### src/rtl/fifo_ptr_pkg.sv
// fifo_ptr_pkg: shared pointer definitions for the async FIFO read- and
// write-side pointer controllers.
//   PTR_AW  : default RAM address width (pointers carry one extra wrap bit)
//   DEPTH   : FIFO depth for the default address width
//   ptr_t   : pointer type for the default address width
//   bin2gray: binary to reflected-Gray conversion. It works on a 32-bit
//             container; callers zero-extend and truncate, which leaves the
//             low bits unchanged.
package fifo_ptr_pkg;

  localparam int unsigned PTR_AW = 4;
  localparam int unsigned DEPTH  = 2 ** PTR_AW;

  typedef logic [PTR_AW:0] ptr_t;

  function automatic logic [31:0] bin2gray(input logic [31:0] b);
    return b ^ (b >> 1);
  endfunction

endpackage

### src/rtl/fifo_rd_ptr_ctrl_if.sv
// fifo_rd_ptr_ctrl_if: read-side pointer controller bus.
//   wr_gptr_i      : write Gray pointer from the write domain (asynchronous)
//   rd_en_i        : pop request from the consumer
//   rd_ack_o       : pop accepted this cycle
//   rd_addr_o      : RAM read address
//   rd_gptr_o      : registered read Gray pointer to the write domain
//   empty_o        : FIFO empty
//   fill_o         : entries held
//   almost_empty_o : fill_o at or below the almost-empty threshold
//   err_o          : sticky pointer-protocol error
// The slave modport is the controller; the master modport is its environment.
interface fifo_rd_ptr_ctrl_if #(
  parameter int unsigned AW = 4
);

  logic [AW:0]   wr_gptr_i;
  logic          rd_en_i;
  logic          rd_ack_o;
  logic [AW-1:0] rd_addr_o;
  logic [AW:0]   rd_gptr_o;
  logic          empty_o;
  logic [AW:0]   fill_o;
  logic          almost_empty_o;
  logic          err_o;

  modport slave (
    input  wr_gptr_i, rd_en_i,
    output rd_ack_o, rd_addr_o, rd_gptr_o, empty_o, fill_o, almost_empty_o, err_o
  );

  modport master (
    output wr_gptr_i, rd_en_i,
    input  rd_ack_o, rd_addr_o, rd_gptr_o, empty_o, fill_o, almost_empty_o, err_o
  );

endinterface

### src/rtl/gray_to_bin.sv
// GrayToBin: combinational reflected-Gray to binary decoder.
//   g : Gray-coded input
//   b : binary output
// Binary bit i is the XOR of all Gray bits at or above position i.
module GrayToBin #(
  parameter int unsigned N = 5
) (
  input  logic [N-1:0] g,
  output logic [N-1:0] b
);

  always_comb begin
    b = '0;
    for (int i = 0; i < int'(N); i++) b[i] = ^(g >> i);
  end

endmodule

### src/rtl/ptr_sync.sv
// ptr_sync: generic flop-chain synchroniser with a synchronous active-low reset.
//   clk, rst_n : destination-domain clock and reset
//   d          : asynchronous input (Gray-coded, so at most one bit moves)
//   q          : output of the last stage
module ptr_sync #(
  parameter int unsigned WIDTH  = 5,
  parameter int unsigned STAGES = 2
) (
  input  logic             clk,
  input  logic             rst_n,
  input  logic [WIDTH-1:0] d,
  output logic [WIDTH-1:0] q
);

  logic [WIDTH-1:0] chain [STAGES];

  // Shift register; stage 0 is the metastability-capture flop.
  always_ff @(posedge clk) begin
    if (!rst_n) begin
      for (int i = 0; i < int'(STAGES); i++) chain[i] <= '0;
    end else begin
      chain[0] <= d;
      for (int i = 1; i < int'(STAGES); i++) chain[i] <= chain[i-1];
    end
  end

  assign q = chain[STAGES-1];

endmodule

### src/rtl/fifo_rd_ptr_ctrl.sv
// fifo_rd_ptr_ctrl: read-side pointer controller of the async FIFO.
// It owns the read pointer in binary and Gray form and accepts pops. It
// synchronises the write Gray pointer and produces registered empty, fill
// level and almost-empty flags.
//   clk, rst_n : read-domain clock and synchronous active-low reset
//   bus        : fifo_rd_ptr_ctrl_if.slave (write pointer in, pop handshake,
//                RAM address, read Gray pointer out, status flags)
// Optional feature: define FIFO_RD_PTR_CHECK_EN to enable the sticky err_o
// protocol check. It flags a synchronised write pointer that moves more than
// one bit, or a fill level above the depth. Otherwise err_o is tied to 0.
module fifo_rd_ptr_ctrl
  import fifo_ptr_pkg::*;
#(
  parameter int unsigned AW          = PTR_AW,
  parameter int unsigned SYNC_STAGES = 2,
  parameter int unsigned AE_THRESH   = 2
) (
  input  logic                    clk,
  input  logic                    rst_n,
  fifo_rd_ptr_ctrl_if.slave       bus
);

  localparam int unsigned PW = AW + 1;
  localparam logic [AW:0] AE_LIM = PW'(AE_THRESH);

  logic [AW:0] rbin, rgray, wsync, wbin;
  logic [AW:0] rbin_nxt, rgray_nxt, fill_nxt, fill_q;
  logic        empty_q, ae_q, ack;

  ptr_sync #(.WIDTH(PW), .STAGES(SYNC_STAGES)) u_wsync (
    .clk   (clk),
    .rst_n (rst_n),
    .d     (bus.wr_gptr_i),
    .q     (wsync)
  );

  GrayToBin #(.N(PW)) u_wdec (
    .g (wsync),
    .b (wbin)
  );

  // Next-pointer and next-status computation; a pop is never taken while empty.
  always_comb begin
    ack       = bus.rd_en_i & ~empty_q;
    rbin_nxt  = rbin + PW'(ack);
    rgray_nxt = PW'(bin2gray(32'(rbin_nxt)));
    fill_nxt  = wbin - rbin_nxt;
  end

  // Pointer and status registers.
  always_ff @(posedge clk) begin
    if (!rst_n) begin
      rbin    <= '0;
      rgray   <= '0;
      empty_q <= 1'b1;
      fill_q  <= '0;
      ae_q    <= 1'b1;
    end else begin
      rbin    <= rbin_nxt;
      rgray   <= rgray_nxt;
      empty_q <= (rgray_nxt == wsync);
      fill_q  <= fill_nxt;
      ae_q    <= (fill_nxt <= AE_LIM);
    end
  end

  assign bus.rd_ack_o       = ack;
  assign bus.rd_addr_o      = rbin[AW-1:0];
  assign bus.rd_gptr_o      = rgray;
  assign bus.empty_o        = empty_q;
  assign bus.fill_o         = fill_q;
  assign bus.almost_empty_o = ae_q;

`ifdef FIFO_RD_PTR_CHECK_EN
  localparam logic [AW:0] DEPTH_LIM = PW'(2 ** AW);

  logic [AW:0] wsync_prev, wdiff;
  logic        err_q;

  // More than one set bit in wdiff means a non-Gray step crossed the domain.
  always_comb wdiff = wsync ^ wsync_prev;

  always_ff @(posedge clk) begin
    if (!rst_n) begin
      wsync_prev <= '0;
      err_q      <= 1'b0;
    end else begin
      wsync_prev <= wsync;
      if (((wdiff & (wdiff - PW'(1))) != '0) || (fill_nxt > DEPTH_LIM)) err_q <= 1'b1;
    end
  end

  assign bus.err_o = err_q;
`else
  assign bus.err_o = 1'b0;
`endif

endmodule

### src/flat_wrapper.sv
// flat-port wrapper written by rule: the top's interface ports become plain ports
module fifo_rd_ptr_ctrl_flat import fifo_ptr_pkg::*;
#(
  parameter int unsigned AW          = PTR_AW,
  parameter int unsigned SYNC_STAGES = 2,
  parameter int unsigned AE_THRESH   = 2
)
  (clk, rst_n, bus_wr_gptr_i, bus_rd_en_i, bus_rd_ack_o, bus_rd_addr_o, bus_rd_gptr_o, bus_empty_o, bus_fill_o, bus_almost_empty_o, bus_err_o);
  fifo_rd_ptr_ctrl_if #(.AW(AW)) bus_i ();
  input  logic clk;
  input  logic rst_n;
  input wire logic [$bits(bus_i.wr_gptr_i)-1:0] bus_wr_gptr_i;
  input wire logic [$bits(bus_i.rd_en_i)-1:0] bus_rd_en_i;
  output wire logic [$bits(bus_i.rd_ack_o)-1:0] bus_rd_ack_o;
  output wire logic [$bits(bus_i.rd_addr_o)-1:0] bus_rd_addr_o;
  output wire logic [$bits(bus_i.rd_gptr_o)-1:0] bus_rd_gptr_o;
  output wire logic [$bits(bus_i.empty_o)-1:0] bus_empty_o;
  output wire logic [$bits(bus_i.fill_o)-1:0] bus_fill_o;
  output wire logic [$bits(bus_i.almost_empty_o)-1:0] bus_almost_empty_o;
  output wire logic [$bits(bus_i.err_o)-1:0] bus_err_o;
  assign bus_i.wr_gptr_i = bus_wr_gptr_i;
  assign bus_i.rd_en_i = bus_rd_en_i;
  assign bus_rd_ack_o = bus_i.rd_ack_o;
  assign bus_rd_addr_o = bus_i.rd_addr_o;
  assign bus_rd_gptr_o = bus_i.rd_gptr_o;
  assign bus_empty_o = bus_i.empty_o;
  assign bus_fill_o = bus_i.fill_o;
  assign bus_almost_empty_o = bus_i.almost_empty_o;
  assign bus_err_o = bus_i.err_o;
  fifo_rd_ptr_ctrl #(.AW(AW), .SYNC_STAGES(SYNC_STAGES), .AE_THRESH(AE_THRESH)) u_core (.clk(clk), .rst_n(rst_n), .bus(bus_i));
endmodule
### config.mk
export PLATFORM = asap7
export DESIGN_NAME = fifo_rd_ptr_ctrl_flat
export DESIGN_NICKNAME = d
export VERILOG_FILES = /design/src/rtl/fifo_ptr_pkg.sv /design/src/rtl/fifo_rd_ptr_ctrl_if.sv /design/src/rtl/gray_to_bin.sv /design/src/rtl/ptr_sync.sv /design/src/rtl/fifo_rd_ptr_ctrl.sv /design/src/flat_wrapper.sv
export SDC_FILE = /design/constraint.sdc
export NUM_CORES = 1
export LEC_CHECK = 0
export BUFFER_PORTS_ARGS = -buffer_cell BUFx2_ASAP7_75t_R
export CAP_MARGIN = 20
export CORE_MARGIN = 0.75
export CORE_UTILIZATION = 60
export CORNER = TC
export CTS_CLUSTER_SIZE = 30
export DETAILED_ROUTE_END_ITERATION = 16
export PLACE_DENSITY = 0.91
export SLEW_MARGIN = 20
export SYNTH_ARGS = -nofsm -noshare
export SYNTH_HDL_FRONTEND = slang
export SYNTH_HIERARCHICAL = 1
export SYNTH_MINIMUM_KEEP_SIZE = 0
export SYNTH_SLANG_ARGS = --single-unit
### constraint.sdc
# times in ps, capacitances in fF
create_clock -name clk -period 979 [get_ports clk]
set_input_delay 293.7 -clock clk [delete_from_list [all_inputs] [get_ports clk]]
set_output_delay 293.7 -clock clk [all_outputs]
set_load 0.5 [all_outputs]
### asap7_excerpts/config.mk
# Excerpt of asap7/config.mk
# A value set with ?= is a default, which the design's own settings replace.
export DONT_USE_CELLS          = *x1p*_ASAP7* *xp*_ASAP7*
export DONT_USE_CELLS          += SDF* ICG*
export MIN_ROUTING_LAYER       ?= M2
export MIN_CLK_ROUTING_LAYER   ?= M4
export MAX_ROUTING_LAYER       ?= M7
### asap7_excerpts/tech.lef
# Excerpt of asap7/lef/asap7_tech_1x_201209.lef
LAYER M2
  TYPE ROUTING ;
  DIRECTION HORIZONTAL ;
  WIDTH 0.018 ;
  PITCH 0.045 0.036 ;
END M2
LAYER M3
  TYPE ROUTING ;
  DIRECTION VERTICAL ;
  PITCH 0.036 ;
  WIDTH 0.018 ;
END M3
LAYER M4
  TYPE ROUTING ;
  DIRECTION HORIZONTAL ;
  PITCH 0.048 ;
  WIDTH 0.024 ;
END M4
LAYER M5
  TYPE ROUTING ;
  DIRECTION VERTICAL ;
  PITCH 0.048 ;
  WIDTH 0.024 ;
END M5
LAYER M6
  TYPE ROUTING ;
  DIRECTION HORIZONTAL ;
  PITCH 0.064 ;
  WIDTH 0.032 ;
END M6
LAYER M7
  TYPE ROUTING ;
  DIRECTION VERTICAL ;
  PITCH 0.064 ;
  WIDTH 0.032 ;
  TYPE ROUTING ;
  DIRECTION VERTICAL ;
END M7
# Excerpt of asap7/lef/asap7sc7p5t_28_R_1x_220121a.lef
SITE asap7sc7p5t
  CLASS CORE ;
  SIZE 0.054 BY 0.270 ;
END asap7sc7p5t
### asap7_excerpts/setRC.tcl
# Excerpt of asap7/setRC.tcl
# Resistance in kohm and capacitance in fF, per um of wire. Final timing uses extracted values instead.
set_layer_rc -layer M2 -resistance 4.62311E-02 -capacitance 1.84542E-01
set_layer_rc -layer M3 -resistance 3.63251E-02 -capacitance 1.53955E-01
set_layer_rc -layer M4 -resistance 2.03083E-02 -capacitance 1.89434E-01
set_layer_rc -layer M5 -resistance 1.93005E-02 -capacitance 1.71593E-01
set_layer_rc -layer M6 -resistance 1.18619E-02 -capacitance 1.76146E-01
set_layer_rc -layer M7 -resistance 1.25311E-02 -capacitance 1.47030E-01
set_wire_rc -signal -resistance 3.23151E-02 -capacitance 1.73323E-01
set_wire_rc -clock -resistance 5.13971E-02 -capacitance 1.44549E-01
### asap7_excerpts/cells.lib
/* An excerpt, not the whole library; the values are those that the flow read. It holds, for a
   selection of cell families, the type with the most instances after synthesis of the first run. It
   also covers part of the worst setup path after layout of the first run. Delay tables are given
   for some arcs of that path, cut to the rows and columns near its slews and loads. The other
   tables are samples, cut to their first index points. Units and nominal conditions, the same in
   each file, are given once. Other cells, attributes and tables are omitted. */
/* asap7/lib/NLDM/asap7sc7p5t_INVBUF_RVT_TT_nldm_220122.lib.gz */
library (asap7sc7p5t_INVBUF_RVT_TT_nldm_211120) {
  delay_model : table_lookup;
  capacitive_load_unit (1,ff);
  leakage_power_unit : "1pW";
  time_unit : "1ps";
  voltage_unit : "1V";
  input_threshold_pct_fall : 50;
  input_threshold_pct_rise : 50;
  nom_temperature : 25;
  nom_voltage : 0.7;
  output_threshold_pct_fall : 50;
  output_threshold_pct_rise : 50;
  slew_lower_threshold_pct_fall : 10;
  slew_lower_threshold_pct_rise : 10;
  slew_upper_threshold_pct_fall : 90;
  slew_upper_threshold_pct_rise : 90;
  operating_conditions (PVT_0P7V_25C) {
    process : 1;
    temperature : 25;
    voltage : 0.7;
  }
  lu_table_template (delay_template_7x7_x1) {
    variable_1 : input_net_transition;
    variable_2 : total_output_net_capacitance;
  }
  cell (BUFx2_ASAP7_75t_R) {
    area : 0.0729;
    leakage_power () {
      value : 136.426;
    }
    pin (Y) {
      direction : output;
      function : "A";
      max_capacitance : 92.16;
      timing () {
        related_pin : "A";
        timing_sense : positive_unate;
        timing_type : combinational;
        cell_fall (delay_template_7x7_x1) {
          index_1 ("5, 10, 20");
          index_2 ("1.44, 2.88");
          values ( \
            "18.469, 21.5177", \
            "20.1543, 23.2247", \
            "23.8343, 26.8191" \
          );
        }
      }
    }
    pin (A) {
      direction : input;
      capacitance : 0.534279;
    }
  }
  cell (INVx1_ASAP7_75t_R) {
    area : 0.04374;
    leakage_power () {
      value : 51.1588;
    }
    pin (Y) {
      direction : output;
      function : "!A";
      max_capacitance : 46.08;
      timing () {
        related_pin : "A";
        timing_sense : negative_unate;
        timing_type : combinational;
        cell_fall (delay_template_7x7_x1) {
          index_1 ("40, 80");
          index_2 ("0.72, 1.44, 2.88");
          values ( \
            "13.269, 17.8226, 24.5832", \
            "17.3575, 23.7179, 33.1966" \
          );
        }
      }
    }
    pin (A) {
      direction : input;
      capacitance : 0.619928;
    }
  }
}
/* asap7/lib/NLDM/asap7sc7p5t_SEQ_RVT_TT_nldm_220123.lib */
library (asap7sc7p5t_SEQ_RVT_TT_nldm_220123) {
  power_lut_template (passive_power_template_7x1) {
    variable_1 : input_transition_time;
  }
  cell (DFFHQNx1_ASAP7_75t_R) {
    area : 0.2916;
    leakage_power () {
      value : 229.737;
    }
    pin (QN) {
      direction : output;
      function : "IQN";
      max_capacitance : 46.08;
    }
    pin (CLK) {
      direction : input;
      capacitance : 0.474736;
      internal_power () {
        when : "(!D * !QN)";
        fall_power (passive_power_template_7x1) {
          index_1 ("5, 10, 20");
          values ( \
            "0.573837, 0.570405, 0.564506" \
          );
        }
      }
    }
    pin (D) {
      direction : input;
      capacitance : 0.558822;
    }
    ff (IQN,IQNN) {
      clocked_on : "CLK";
      next_state : "!D";
    }
  }
}
/* asap7/lib/NLDM/asap7sc7p5t_SIMPLE_RVT_TT_nldm_211120.lib.gz */
library (asap7sc7p5t_SIMPLE_RVT_TT_nldm_211120) {
  lu_table_template (delay_template_7x7_x1) {
    variable_1 : input_net_transition;
    variable_2 : total_output_net_capacitance;
  }
  cell (AND2x2_ASAP7_75t_R) {
    area : 0.08748;
    leakage_power () {
      value : 149.786;
    }
    pin (Y) {
      direction : output;
      function : "(A * B)";
      max_capacitance : 92.16;
    }
    pin (A) {
      direction : input;
      capacitance : 0.483326;
    }
    pin (B) {
      direction : input;
      capacitance : 0.526322;
    }
  }
  cell (NAND2x1_ASAP7_75t_R) {
    area : 0.08748;
    pin (Y) {
      direction : output;
      function : "(!A) + (!B)";
      max_capacitance : 46.08;
      timing () {
        related_pin : "B";
        timing_sense : negative_unate;
        timing_type : combinational;
        cell_rise (delay_template_7x7_x1) {
          index_1 ("5, 10");
          index_2 ("2.88, 5.76, 11.52, 23.04");
          values ( \
            "17.3441, 28.825, 51.5979, 97.0323", \
            "19.0423, 30.5922, 53.3917, 98.8044" \
          );
        }
      }
    }
    pin (A) {
      direction : input;
      capacitance : 0.990183;
    }
    pin (B) {
      direction : input;
      capacitance : 0.990331;
    }
  }
}
# After elaboration in Yosys (flattened, before gate mapping)
# Memory sizes are Yosys's and may differ from the RTL's.
# Cells that the tools add are included.
[op_classes] n_eq_ne=1 magnitude_cmp=1 n_mux=4 n_bitwise=5 n_reduce_logical=5 n_addsub=2
[ops] operator="5-bit parity" count=5
[ops] operator="5-bit two-way mux" count=2
[ops] operator="5-bit by 1-bit adder with 5-bit output" count=1
[ops] operator="5-bit equality test" count=1
[ops] operator="5-bit by 2-bit less-or-equal comparator with 1-bit output (second input constant)" count=1
[ops] operator="5-bit subtractor" count=1
[ops] operator="5-bit by 4-bit XOR with 5-bit output" count=1
[ops] operator="1-bit two-way mux" count=2
[ops] operator="1-bit bitwise OR" count=2
[ops] operator="1-bit bitwise AND" count=1
[ops] operator="1-bit NOT" count=1
[word_totals] ramBits=10 ff_bits=17 n_memories=1 out_inout_bits=18 in_bits=8
[memory_table] name="u_core.u_wsync.chain" words=2 width=5 rd=2 rd_ports_with_merged_regs=0 wr=2 line_no="ptr_sync.sv:15" rtl="logic [WIDTH-1:0] chain [STAGES];"

# Longest topological paths before layout
# Gate-level depths: netlist of the first run.
[depth] ltp_word=5 depth_mapped=13 depth_no_buf=12

# Cells and area by module
# Netlist of the first run, hierarchy kept.
[modules_own_cells] module="fifo_rd_ptr_ctrl" instances=1 seq_area_each_um2=4.666 area_each_um2=14.201 cells_per_inst=113
[modules_own_cells] module="ptr_sync" instances=1 seq_area_each_um2=2.916 area_each_um2=5.438 cells_per_inst=36
[modules_own_cells] module="GrayToBin" instances=1 seq_area_each_um2=0.000 area_each_um2=0.977 cells_per_inst=7

# Worst setup path before layout of the first run
# Ideal clock, no wire load.
[synth_timing] path_type="input to output" startpoint="in bus_rd_en_i" endpoint="out bus_rd_ack_o" t_arrival_ps=339.8 stages=3 path_buffers=1 setup_slack_ps=345.5 required_ps=685.3 path_cell_list="NAND2x1 BUFx3 INVx1"
[synth_between] elab_chain_len=1
[synth_lines] element="start: declaration" line_no="flat_wrapper.sv:13" rtl="input wire logic [$bits(bus_i.rd_en_i)-1:0] bus_rd_en_i;"
[synth_lines] element="1-bit bitwise AND" line_no="fifo_rd_ptr_ctrl.sv:44" rtl="ack = bus.rd_en_i & ~empty_q;"
[synth_lines] element="end: declaration" line_no="flat_wrapper.sv:14" rtl="output wire logic [$bits(bus_i.rd_ack_o)-1:0] bus_rd_ack_o;"
# No other way between the ends.

# Worst setup path in the final report of the first run
# Same ends and word-level chain as after synthesis.

# Cells and area after synthesis of the first run, for the excerpt's cell types
[synth_cell_usage] cell="INVx1" count=32 area_um2=1.400
[synth_cell_usage] cell="DFFHQNx1" count=26 area_um2=7.582
[synth_cell_usage] cell="AND2x2" count=11 area_um2=0.962
[synth_cell_usage] cell="BUFx2" count=10 area_um2=0.729
[synth_cell_usage] cell="NAND2x1" count=5 area_um2=0.437
[synth_cell_usage] cell="other types (27)" count=72 area_um2=9.506
[synth_cell_usage] cell="all cells" count=156 area_um2=20.616

# Worst setup path after layout of the first run, arc by arc
# Loads are pin plus wire capacitance. Wire resistance can move a delay away from a plain table lookup.
[layout_launch] path_type="input to output" port_arrival_ps=293.7
[layout_path_arcs] cell="BUFx2" pins="A to Y" edges="fall to fall" input_wire_delay_ps=0.0 input_transition_ps=0.1 load_cap_fF=1.07 cell_delay_ps=16.0
[layout_path_arcs] cell="NAND2x1" pins="B to Y" edges="fall to rise" input_wire_delay_ps=0.1 input_transition_ps=8.3 load_cap_fF=7.89 cell_delay_ps=37.9
[layout_path_arcs] cell="INVx1" pins="A to Y" edges="rise to fall" input_wire_delay_ps=1.3 input_transition_ps=79.7 load_cap_fF=0.60 cell_delay_ps=16.2
[layout_path_arcs] cell="BUFx2" pins="A to Y" edges="fall to fall" input_wire_delay_ps=0.0 input_transition_ps=19.1 load_cap_fF=0.65 cell_delay_ps=21.8
[layout_path_end] t_arrival_ps=387.2 required_ps=685.3 setup_slack_ps=298.1

==> results of run 1 <==
report_power, final:
group	switching [mW]	internal [mW]
sequential	0.000948	0.0348
clock	0.00967	0.00364
combinational	0.00787	0.00996
layout make-up:
class,count,area [sq um],share of cell area [%]
Tap cell,42,1.22,5.39
Inverter,33,1.46,6.42
Tie cell,1,0.0437,0.193
Timing Repair Buffer,24,1.75,7.70
Clock inverter,1,0.0729,0.321
Multi-Input combinational cell,83,10.4,45.6
Clock buffer,3,0.219,0.963
Sequential cell,26,7.58,33.4
synthesized netlist by cell type:
library cell and instances:
AND2x2 11, AND2x4 10, AND3x1 4, AND4x1 2, AO21x1 1, AO221x1 2, AO22x1 2, AOI21x1 2
BUFx12f 1, BUFx2 10, BUFx3 2, DFFHQNx1 26, FAx1 2, INVx1 32, INVx2 1, NAND2x1 5
NOR2x1 2, OA21x2 4, OA22x2 1, OAI21x1 1, OR2x2 3, OR2x4 1, OR2x6 1, OR3x1 4
OR3x2 1, OR4x1 2, OR4x2 1, TIELOx1 1, XNOR2x1 7, XNOR2x2 6, XOR2x1 2, XOR2x2 6
layer usage:
metal	GRT usage (%)	wire length (um)	vias up
M1	-	-	470
M2	12.6	84	580
M3	14.3	135	59
M4	2.27	19	16
M5	2.39	8	0
M6	0	0	0
M7	0	0	-
sequential cells by signal (all words and copies together) (netlist names):
signal / flops
u_core/bus.empty_o: 1
u_core/u_wsync/chain: 10
u_core/rbin: 5
u_core/bus.almost_empty_o: 1
u_core/bus.rd_gptr_o: 4
u_core/bus.fill_o: 5
cells by family (layout without fill, tap and decap cells):
logic type / Yosys count / after routing
AND/OR/NAND/NOR: 47 / 47
buffers and inverters: 46 / 61
flip-flops: 26 / 26
XOR/XNOR: 21 / 21
AO/OA/AOI/OAI: 13 / 13
adder cells (fa/ha/maj): 2 / 2
other: 1 / 1
metrics by stage:
step / hold WS (ps) / total power [mW]
6_report: 59.2 / 0.0669
5_1_grt: 61.9 / 0.0692
4_1_cts: 59.6 / 0.0673
3_3_place_gp: 61.9 / 0.0548
3_5_place_dp: 61.9 / 0.0552
2_1_floorplan: 61.4 / 0.0522
final timing paths:
check	start	end	cells past startpoint	slack [ps]
setup reg to reg	u_core/u_wsync/chain[0][8]$_SDFF_PN0_	u_core/bus.fill_o[4]$_SDFF_PN0_	12	558
setup / recovery	bus_rd_en_i	bus_rd_ack_o	4	298
hold / removal	u_core/u_wsync/chain[0][3]$_SDFF_PN0_	u_core/u_wsync/chain[0][8]$_SDFF_PN0_	2	59
hold reg to reg	u_core/u_wsync/chain[0][3]$_SDFF_PN0_	u_core/u_wsync/chain[0][8]$_SDFF_PN0_	2	59
worst reg2reg max path: stages (launching register included):
cell and delay, ps:
DFFHQNx1 57, INVx1 21, XNOR2x1 35, XNOR2x1 34, XOR2x1 33, OR2x2 28, FAx1 38, INVx1 33
OA22x2 33, AO22x1 24, AO221x1 35, XNOR2x1 18, AND2x2 23
==> flow_metrics.py, run 1 <==
metrics = {
    "timing": {
        "drv_slew": 0,
        "tightest_slew_ps": 111,
        "min_period_ps": 681,
        "setup_violations": 0,
        "period_share_pct": 69.5,
        "fin_ws_ps": 298,
        "fmax_mhz": 1470,
        "finClkSkew_ps": 5.53,
        "slew_headroom_pct": 65.2,
        "rsz0062_at_grt": "false",
        "hold_violations": 0,
        "fin_setup_tns_ps": 0,
    },
    "worst_setup_path": {
        "crit_arrival_ps": 387,
        "cp-start-kind": "primary input",
        "slowest_stage": "NAND2x1",
        "path_cells": "BUFx2 -> NAND2x1 -> INVx1 -> BUFx2",
        "cp-end-kind": "primary output",
        "crit_path_max_incr_delay_ps": 38,
        "crit_buf_inv": 3,
        "crit_type": "primary input to primary output",
        "path_max_fanout": 11,
        "critPathMostFrequentCell": "BUFx2",
        "crit_family": "buffers and inverters",
        "worstPathRequired_ps": 685,
    },
    "grt": {
        "grt_pass1_vias": 1072,
        "grt_pass1_wl_um": 429,
        "grt_max_degree": 28,
        "track_usage_pct": 6.49,
        "overflow": 0,
    },
    "place": {
        "dp.cells": 209,
        "place_ws_ps": 299,
        "dp_hpwl_um": 208,
        "port_buffers": 24,
        "dpl_cell_area_sq_um": 22.4,
        "gp_congestion": 0.491,
    },
    "cts": {
        "cts.sinks": 26,
        "clock_latency_ps": 52,
        "h-tree-depth": 1,
        "cts-resized-gates": 0,
        "cts_hold_buffers": 0,
        "postCtsSetupRepairBufs": 0,
        "cts_tree": "done",
        "cts_buffers": 3,
        "clkTransAtPathRegs_ps": 44,
        "ctsRootBufferMaster": "BUFx2",
        "max-clock-path-buffers": 2,
    },
    "logic_synthesis": {
        "synth_fa_ha_area_share_pct": 1.98,
        "synth_area_per_cell_sq_um": 0.132,
        "post_synth_and_or_nand_nor_area_fraction_pct": 23.8,
        "synth_area_sq_um": 20.6,
        "synth-seq-cells": 26,
        "syn-num-nets": 166,
        "ys_types": 32,
        "synth_comb_area_leader": "simple AND/OR/NAND/NOR gates",
        "yosysWarnings": 35,
        "synth-xor-area-share_pct": 17.0,
        "synth_area_leader_cell": "DFFHQNx1",
        "syn_inst": 156,
        "synth-compound-area-share_pct": 7.50,
        "yosys-top-cells-area": "DFFHQNx1 37%, AND2x4 7.1%, INVx1 6.8%, XNOR2x1 5.9%, AND2x2 4.7%",
        "ys_seq_area_share_pct": 36.8,
        "synth_top_cell_area_share_pct": 36.8,
    },
    "cells_and_area": {
        "design_area_sq_um": 22.7,
        "drive_above_1_share_pct": 43.3,
        "fin_util_pct": 68.7,
        "fin_cells": 213,
        "diodes": 0,
        "final_common_cell": "INVx1",
        "syn2layout_area_growth_pct": 10.2,
        "nets": 182,
        "layout_common_cells": "32 x INVx1, 27 x BUFx2, 26 x DFFHQNx1, 11 x AND2x2, 10 x AND2x4",
        "fill_cells": 171,
    },
    "detailed_routing": {
        "ant_nets": 0,
        "wire_per_inst_um": 1.16,
        "drt_iter0_markers": 5,
        "drt_pass1_iterations": 2,
        "postRouteWirelength_um": 248,
        "route.detailed.drc": 0,
        "vias_per_cell": 5.28,
        "via_count": 1125,
    },
    "die": {
        "die_y_um": 7.36,
        "die_area_sq_um": 54.2,
        "start_util_pct": 62.3,
        "num_rows": 21,
        "coreArea_sq_um": 33.1,
        "ios": 26,
        "dieWidth_um": 7.36,
    },
    "power": {
        "ir_worst_vdd_v": 0.00195,
        "p_leak_nw": 21.0,
        "p_per_area_nw_per_um2": 2940,
    },
    "outcome": {
        "outcome": "complete, no violations",
    },
    "worst_hold_path": {
        "hold_class": "flop to flop",
    },
    "flow_run": {
        "cap_violations": 0,
    },
}
(Power assumes the default switching activity.)
==> run 2, diff against run 1 <==
--- a/config.mk
+++ b/config.mk
@@ -8,11 +8,11 @@
 export BUFFER_PORTS_ARGS = -buffer_cell BUFx2_ASAP7_75t_R
 export CAP_MARGIN = 20
 export CORE_MARGIN = 0.75
-export CORE_UTILIZATION = 60
+export CORE_UTILIZATION = 56
 export CORNER = TC
 export CTS_CLUSTER_SIZE = 30
 export DETAILED_ROUTE_END_ITERATION = 16
-export PLACE_DENSITY = 0.91
+export PLACE_DENSITY = 0.86
 export SLEW_MARGIN = 20
 export SYNTH_ARGS = -nofsm -noshare
 export SYNTH_HDL_FRONTEND = slang
==> constraint.sdc (replaced) <==
# times in ps, capacitances in fF
create_clock -name clk -period 700 [get_ports clk]
set_input_delay 210 -clock clk [delete_from_list [all_inputs] [get_ports clk]]
set_output_delay 210 -clock clk [all_outputs]
set_load 0.5 [all_outputs]
==> run 2 against run 1 <==
Wire length shrank 2.4%. Hold slack gained 0.55 ps. Cell area is essentially flat. Clock power grew 25%. Sequential power grew 40%. Non-clock buffer count is the same. Setup slack lost 120 ps. Register-to-register slack lost 280 ps. Sequential share of layout area is essentially flat. Global-route usage shrank 0.49 points. Critical path type is now primary input to flop. Largest power group unchanged.
==> flow_metrics.py, run 2 (same netlist as run 1, synthesis figures left out) <==
metrics = {
    "cts": {
        "cts_tree": "done",
        "ctsRootBufferMaster": "BUFx2",
        "cts_buffers": 3,
        "max-clock-path-buffers": 2,
        "postCtsSetupRepairBufs": 0,
        "clkTransAtPathRegs_ps": 41,
        "cts.sinks": 26,
        "clock_latency_ps": 50,
        "cts_hold_buffers": 0,
        "cts-resized-gates": 0,
        "h-tree-depth": 1,
    },
    "timing": {
        "finClkSkew_ps": 4.95,
        "hold_violations": 0,
        "slew_headroom_pct": 64.5,
        "fmax_mhz": 1930,
        "setup_violations": 0,
        "fin_setup_tns_ps": 0,
        "period_share_pct": 74.0,
        "rsz0062_at_grt": "false",
        "drv_slew": 0,
        "tightest_slew_ps": 114,
        "hold_ws_ps": 59.8,
        "min_period_ps": 518,
    },
    "power": {
        "pwr-share-clk_pct": 18.1,
        "swShare_pct": 26.7,
        "seqPwrFrac_pct": 54.6,
        "p_leak_nw": 21.0,
        "p_sw_mw": 0.0244,
        "p_int_mw": 0.0671,
        "p_per_area_nw_per_um2": 4030,
        "combPwrFrac_pct": 27.3,
        "ir_worst_vdd_v": 0.00140,
    },
    "cells_and_area": {
        "fin_cells": 214,
        "fill_cells": 181,
        "diodes": 0,
        "layout_common_cells": "32 x INVx1, 27 x BUFx2, 26 x DFFHQNx1, 11 x AND2x2, 10 x AND2x4",
        "syn2layout_area_growth_pct": 10.1,
        "nets": 182,
        "drive_above_1_share_pct": 42.9,
        "final_common_cell": "INVx1",
        "largest_reg_flops": 10,
        "largest_register": "u_core/u_wsync/chain",
    },
    "worst_setup_path": {
        "ff2ff_path_depth": 12,
        "regToRegSetupSlack_ps": 276,
        "worstPathRequired_ps": 734,
        "critPathMostFrequentCell": "NAND2x1",
        "path_max_fanout": 11,
        "slowest_stage": "OR2x4",
        "crit_arrival_ps": 551,
        "crit_type": "primary input to flop",
        "r2r-start": "u_core/u_wsync/chain[0][8]$_SDFF_PN0_",
        "timing.rr.end": "u_core/bus.almost_empty_o$_SDFF_PN1_",
        "cp-end-kind": "flop",
        "crit_path_max_incr_delay_ps": 45,
        "path_cells": "BUFx2 -> NAND2x1 -> OR2x4 -> NAND2x1 -> OR2x2 -> FAx1 -> INVx1 -> OA22x2 -> AO22x1 -> AO221x1 -> XNOR2x1 -> AOI21x1",
        "cp-start-kind": "primary input",
    },
    "detailed_routing": {
        "via_count": 1131,
        "wire_per_inst_um": 1.13,
        "drt_pass1_iterations": 2,
        "wl_m2_um": 84,
        "route.detailed.drc": 0,
        "vias_per_cell": 5.29,
        "wl_m4_um": 17,
        "drt_iter0_markers": 84,
        "dr_wl_m3_um": 128,
        "ant_nets": 0,
        "postRouteWirelength_um": 242,
    },
    "flow_run": {
        "cap_violations": 0,
    },
    "place": {
        "port_buffers": 24,
        "gp_congestion": 0.491,
        "dp_hpwl_um": 202,
        "dp.cells": 211,
    },
    "die": {
        "start_util_pct": 57.4,
        "coreArea_sq_um": 35.9,
        "num_rows": 22,
        "dieWidth_um": 7.57,
        "die_area_sq_um": 57.3,
        "die_y_um": 7.57,
        "ios": 26,
    },
    "worst_hold_path": {
        "hp-start": "u_core/u_wsync/chain[0][3]$_SDFF_PN0_",
        "hold_class": "flop to flop",
        "whs_endpoint": "u_core/u_wsync/chain[0][8]$_SDFF_PN0_",
        "holdPathStages": 2,
    },
    "grt": {
        "overflow": 0,
        "grt_max_degree": 28,
        "grt_pass1_vias": 1145,
        "track_usage_pct": 6.00,
        "grt_pass1_wl_um": 442,
    },
    "outcome": {
        "outcome": "complete, no violations",
    },
}
## run 2: final cells by class
cell class                      count  area, sq um  area share [%]
Multi-Input combinational cell     83         10.4            45.7
Sequential cell                    26         7.58            33.4
Timing Repair Buffer               24         1.75            7.71
Inverter                           33         1.46            6.42
Tap cell                           44         1.28            5.65
Clock buffer                        3        0.219           0.963
Tie cell                            1       0.0437           0.193
## run 2: metrics by stage
step                total power, mW  setup slack (ps)  instance area, sq um  utilization, %
global route                 0.0949               172                  22.7            63.2
finish                       0.0915               182                  22.7            63.2
floorplan                    0.0730               170                  20.6               -
global placement             0.0767               137                  22.5            62.6
CTS                          0.0922               184                  22.7            63.2
detailed placement           0.0772               128                  22.5            62.6
## run 2: critical path, delay by kind of cell
family	cells	cell delay (ps)
buffers and inverters	2	48
xor gates and xnor gates	1	25
AOI/OAI and AO/OA	4	105
adders and majority gates	1	38
and+or+nand+nor	4	123
## run 2: how the worst max path moves through the flow
stage,slack [ps],end,start
global route,172,u_core/bus.almost_empty_o$_SDFF_PN1_,bus_rd_en_i
detailed placement,128,u_core/bus.fill_o[4]$_SDFF_PN0_,bus_rd_en_i
CTS,184,u_core/bus.almost_empty_o$_SDFF_PN1_,bus_rd_en_i
global placement,137,u_core/bus.fill_o[4]$_SDFF_PN0_,bus_rd_en_i
finish,182,u_core/bus.almost_empty_o$_SDFF_PN1_,bus_rd_en_i
floorplan,170,u_core/bus.almost_empty_o$_SDFF_PN1_,bus_rd_en_i
## run 2: power groups by stage
stage | logic (mW) | registers, mW | clock network [mW]
after floorplan | 0.0211 | 0.0519 | 0
after global placement | 0.0248 | 0.0520 | 0
after detailed placement | 0.0252 | 0.0520 | 0
after CTS | 0.0252 | 0.0500 | 0.0170
after global routing | 0.0265 | 0.0501 | 0.0183
final | 0.0250 | 0.0500 | 0.0166
## run 2: routing by layer
layer | vias up | track usage (%) | share of wire, %
M1 | 469 | - | -
M2 | 586 | 11.0 | 35
M3 | 57 | 13.5 | 53
M4 | 19 | 1.96 | 7.0
M5 | 0 | 2.60 | 4.5
M6 | 0 | 0 | 0
M7 | - | 0 | 0
==> run 3, diff against run 2 <==
==> constraint.sdc (replaced) <==
# times in ps, capacitances in fF
create_clock -name clk -period 520 [get_ports clk]
set_input_delay 156 -clock clk [delete_from_list [all_inputs] [get_ports clk]]
set_output_delay 156 -clock clk [all_outputs]
set_load 0.5 [all_outputs]
==> run 3 against run 2 <==
Final cell count is 0.47% higher. Non-clock buffer count up 1. Sequential power rose by 35%. Largest power group unchanged.
==> flow_metrics.py, run 3 (same netlist as run 1, synthesis figures left out) <==
metrics = {
    "worst_hold_path": {
        "holdPathStages": 2,
        "whs_endpoint": "u_core/u_wsync/chain[0][7]$_SDFF_PN0_",
        "hp-start": "u_core/u_wsync/chain[0][2]$_SDFF_PN0_",
        "hold_class": "flop to flop",
    },
    "cts": {
        "ctsRootBufferMaster": "BUFx2",
        "cts_tree": "done",
        "postCtsSetupRepairBufs": 0,
        "clock_latency_ps": 50,
        "cts_hold_buffers": 0,
        "max-clock-path-buffers": 2,
        "cts-resized-gates": 0,
        "h-tree-depth": 1,
        "cts_buffers": 3,
        "clkTransAtPathRegs_ps": 41,
        "cts.sinks": 26,
    },
    "timing": {
        "finClkSkew_ps": 5.28,
        "drv_slew": 0,
        "hold_violations": 0,
        "min_period_ps": 439,
        "fmax_mhz": 2280,
        "slew_headroom_pct": 61.9,
        "period_share_pct": 84.5,
        "setup_violations": 0,
        "hold_ws_ps": 54.2,
        "rsz0062_at_grt": "false",
        "fin_setup_tns_ps": 0,
        "tightest_slew_ps": 122,
    },
    "cells_and_area": {
        "largest_reg_flops": 10,
        "largest_register": "u_core/u_wsync/chain",
        "syn2layout_area_growth_pct": 10.5,
        "final_common_cell": "INVx1",
        "diodes": 0,
        "layout_common_cells": "32 x INVx1, 27 x BUFx2, 26 x DFFHQNx1, 11 x AND2x2, 10 x AND2x4",
        "nets": 183,
        "drive_above_1_share_pct": 43.3,
    },
    "worst_setup_path": {
        "timing.rr.end": "u_core/bus.almost_empty_o$_SDFF_PN1_",
        "ff2ff_path_depth": 12,
        "cp-start-kind": "primary input",
        "path_max_fanout": 5,
        "crit_type": "primary input to flop",
        "worstPathRequired_ps": 553,
        "cp-end-kind": "flop",
        "regToRegSetupSlack_ps": 99,
        "r2r-start": "u_core/u_wsync/chain[0][8]$_SDFF_PN0_",
        "crit_arrival_ps": 473,
    },
    "flow_run": {
        "cap_violations": 0,
    },
    "detailed_routing": {
        "via_count": 1121,
        "drt_iter0_markers": 36,
        "wire_per_inst_um": 1.15,
        "postRouteWirelength_um": 247,
        "dr_wl_m3_um": 134,
        "route.detailed.drc": 0,
        "wl_m2_um": 84,
        "wl_m4_um": 16,
        "vias_per_cell": 5.21,
        "drt_pass1_iterations": 2,
        "ant_nets": 0,
    },
    "place": {
        "dp_hpwl_um": 205,
        "port_buffers": 24,
        "gp_congestion": 0.491,
    },
    "grt": {
        "track_usage_pct": 5.85,
        "grt_max_degree": 28,
        "grt_pass1_wl_um": 426,
        "overflow": 0,
        "grt_pass1_vias": 1090,
    },
    "power": {
        "ir_worst_vdd_v": 0.00199,
        "p_per_area_nw_per_um2": 5430,
        "p_leak_nw": 21.1,
    },
    "die": {
        "coreArea_sq_um": 35.9,
        "start_util_pct": 57.4,
        "dieWidth_um": 7.57,
        "die_area_sq_um": 57.3,
        "die_y_um": 7.57,
        "num_rows": 22,
        "ios": 26,
    },
    "outcome": {
        "outcome": "complete, no violations",
    },
}
## run 3: cell types whose count changed in the layout (fill, tap and decap cells not counted)
cell,change
BUFx3,+1
## run 3: layout make-up
class | instances | area (sq um)
Sequential cell | 26 | 7.58
Tie cell | 1 | 0.0437
Multi-Input combinational cell | 83 | 10.4
Tap cell | 44 | 1.28
Fill cell | 168 | 13.1
Clock buffer | 3 | 0.219
Timing Repair Buffer | 25 | 1.84
Inverter | 33 | 1.46
## run 3: how the worst max path moves through the flow
stage                startpoint  slack [ps]  cells after the start                                   end
global placement    bus_rd_en_i          32                     12       u_core/bus.fill_o[4]$_SDFF_PN0_
global route        bus_rd_en_i          75                     12  u_core/bus.almost_empty_o$_SDFF_PN1_
detailed placement  bus_rd_en_i          24                     12       u_core/bus.fill_o[4]$_SDFF_PN0_
floorplan           bus_rd_en_i          44                     12  u_core/bus.almost_empty_o$_SDFF_PN1_
CTS                 bus_rd_en_i          81                     12  u_core/bus.almost_empty_o$_SDFF_PN1_
finish              bus_rd_en_i          81                     12  u_core/bus.almost_empty_o$_SDFF_PN1_
## run 3: where the power goes
part           total [mW]  internal (mW)  switching [mW]
clock network      0.0223        0.00607          0.0163
registers          0.0673         0.0655         0.00179
logic              0.0340         0.0190          0.0150
total               0.124         0.0906          0.0330
## run 3: stage by stage
| stage | cells | cell area, sq um | setup WS (ps) | power [mW] | utilization, % |
|---|---|---|---|---|---|
| after CTS | 215 | 22.8 | 81.3 | 0.124 | 63.4 |
| final | 215 | 22.8 | 80.5 | 0.124 | 63.4 |
| after global routing | 215 | 22.8 | 74.8 | 0.128 | 63.4 |
| after global placement | 212 | 22.6 | 32.3 | 0.104 | 62.8 |
| after floorplan | 156 | 20.6 | 44.2 | 0.0982 | - |
| after detailed placement | 212 | 22.6 | 24.2 | 0.104 | 62.8 |
## run 3: per-layer routing
| metal | global-route usage (%) | share of wire (%) |
|---|---|---|
| M2 | 10.6 | 34 |
| M3 | 12.9 | 54 |
| M4 | 2.24 | 6.5 |
| M5 | 2.60 | 4.5 |
| M6 | 0 | 0 |
| M7 | 0 | 0 |
## run 3: critical path, stage by stage
cell and delay, ps:
BUFx2 16, NAND2x1 24, OR2x4 37, NAND2x1 12, OR2x2 28, FAx1 37, INVx1 32, OA22x2 32
AO22x1 24, AO221x1 35, XNOR2x1 25, AOI21x1 13
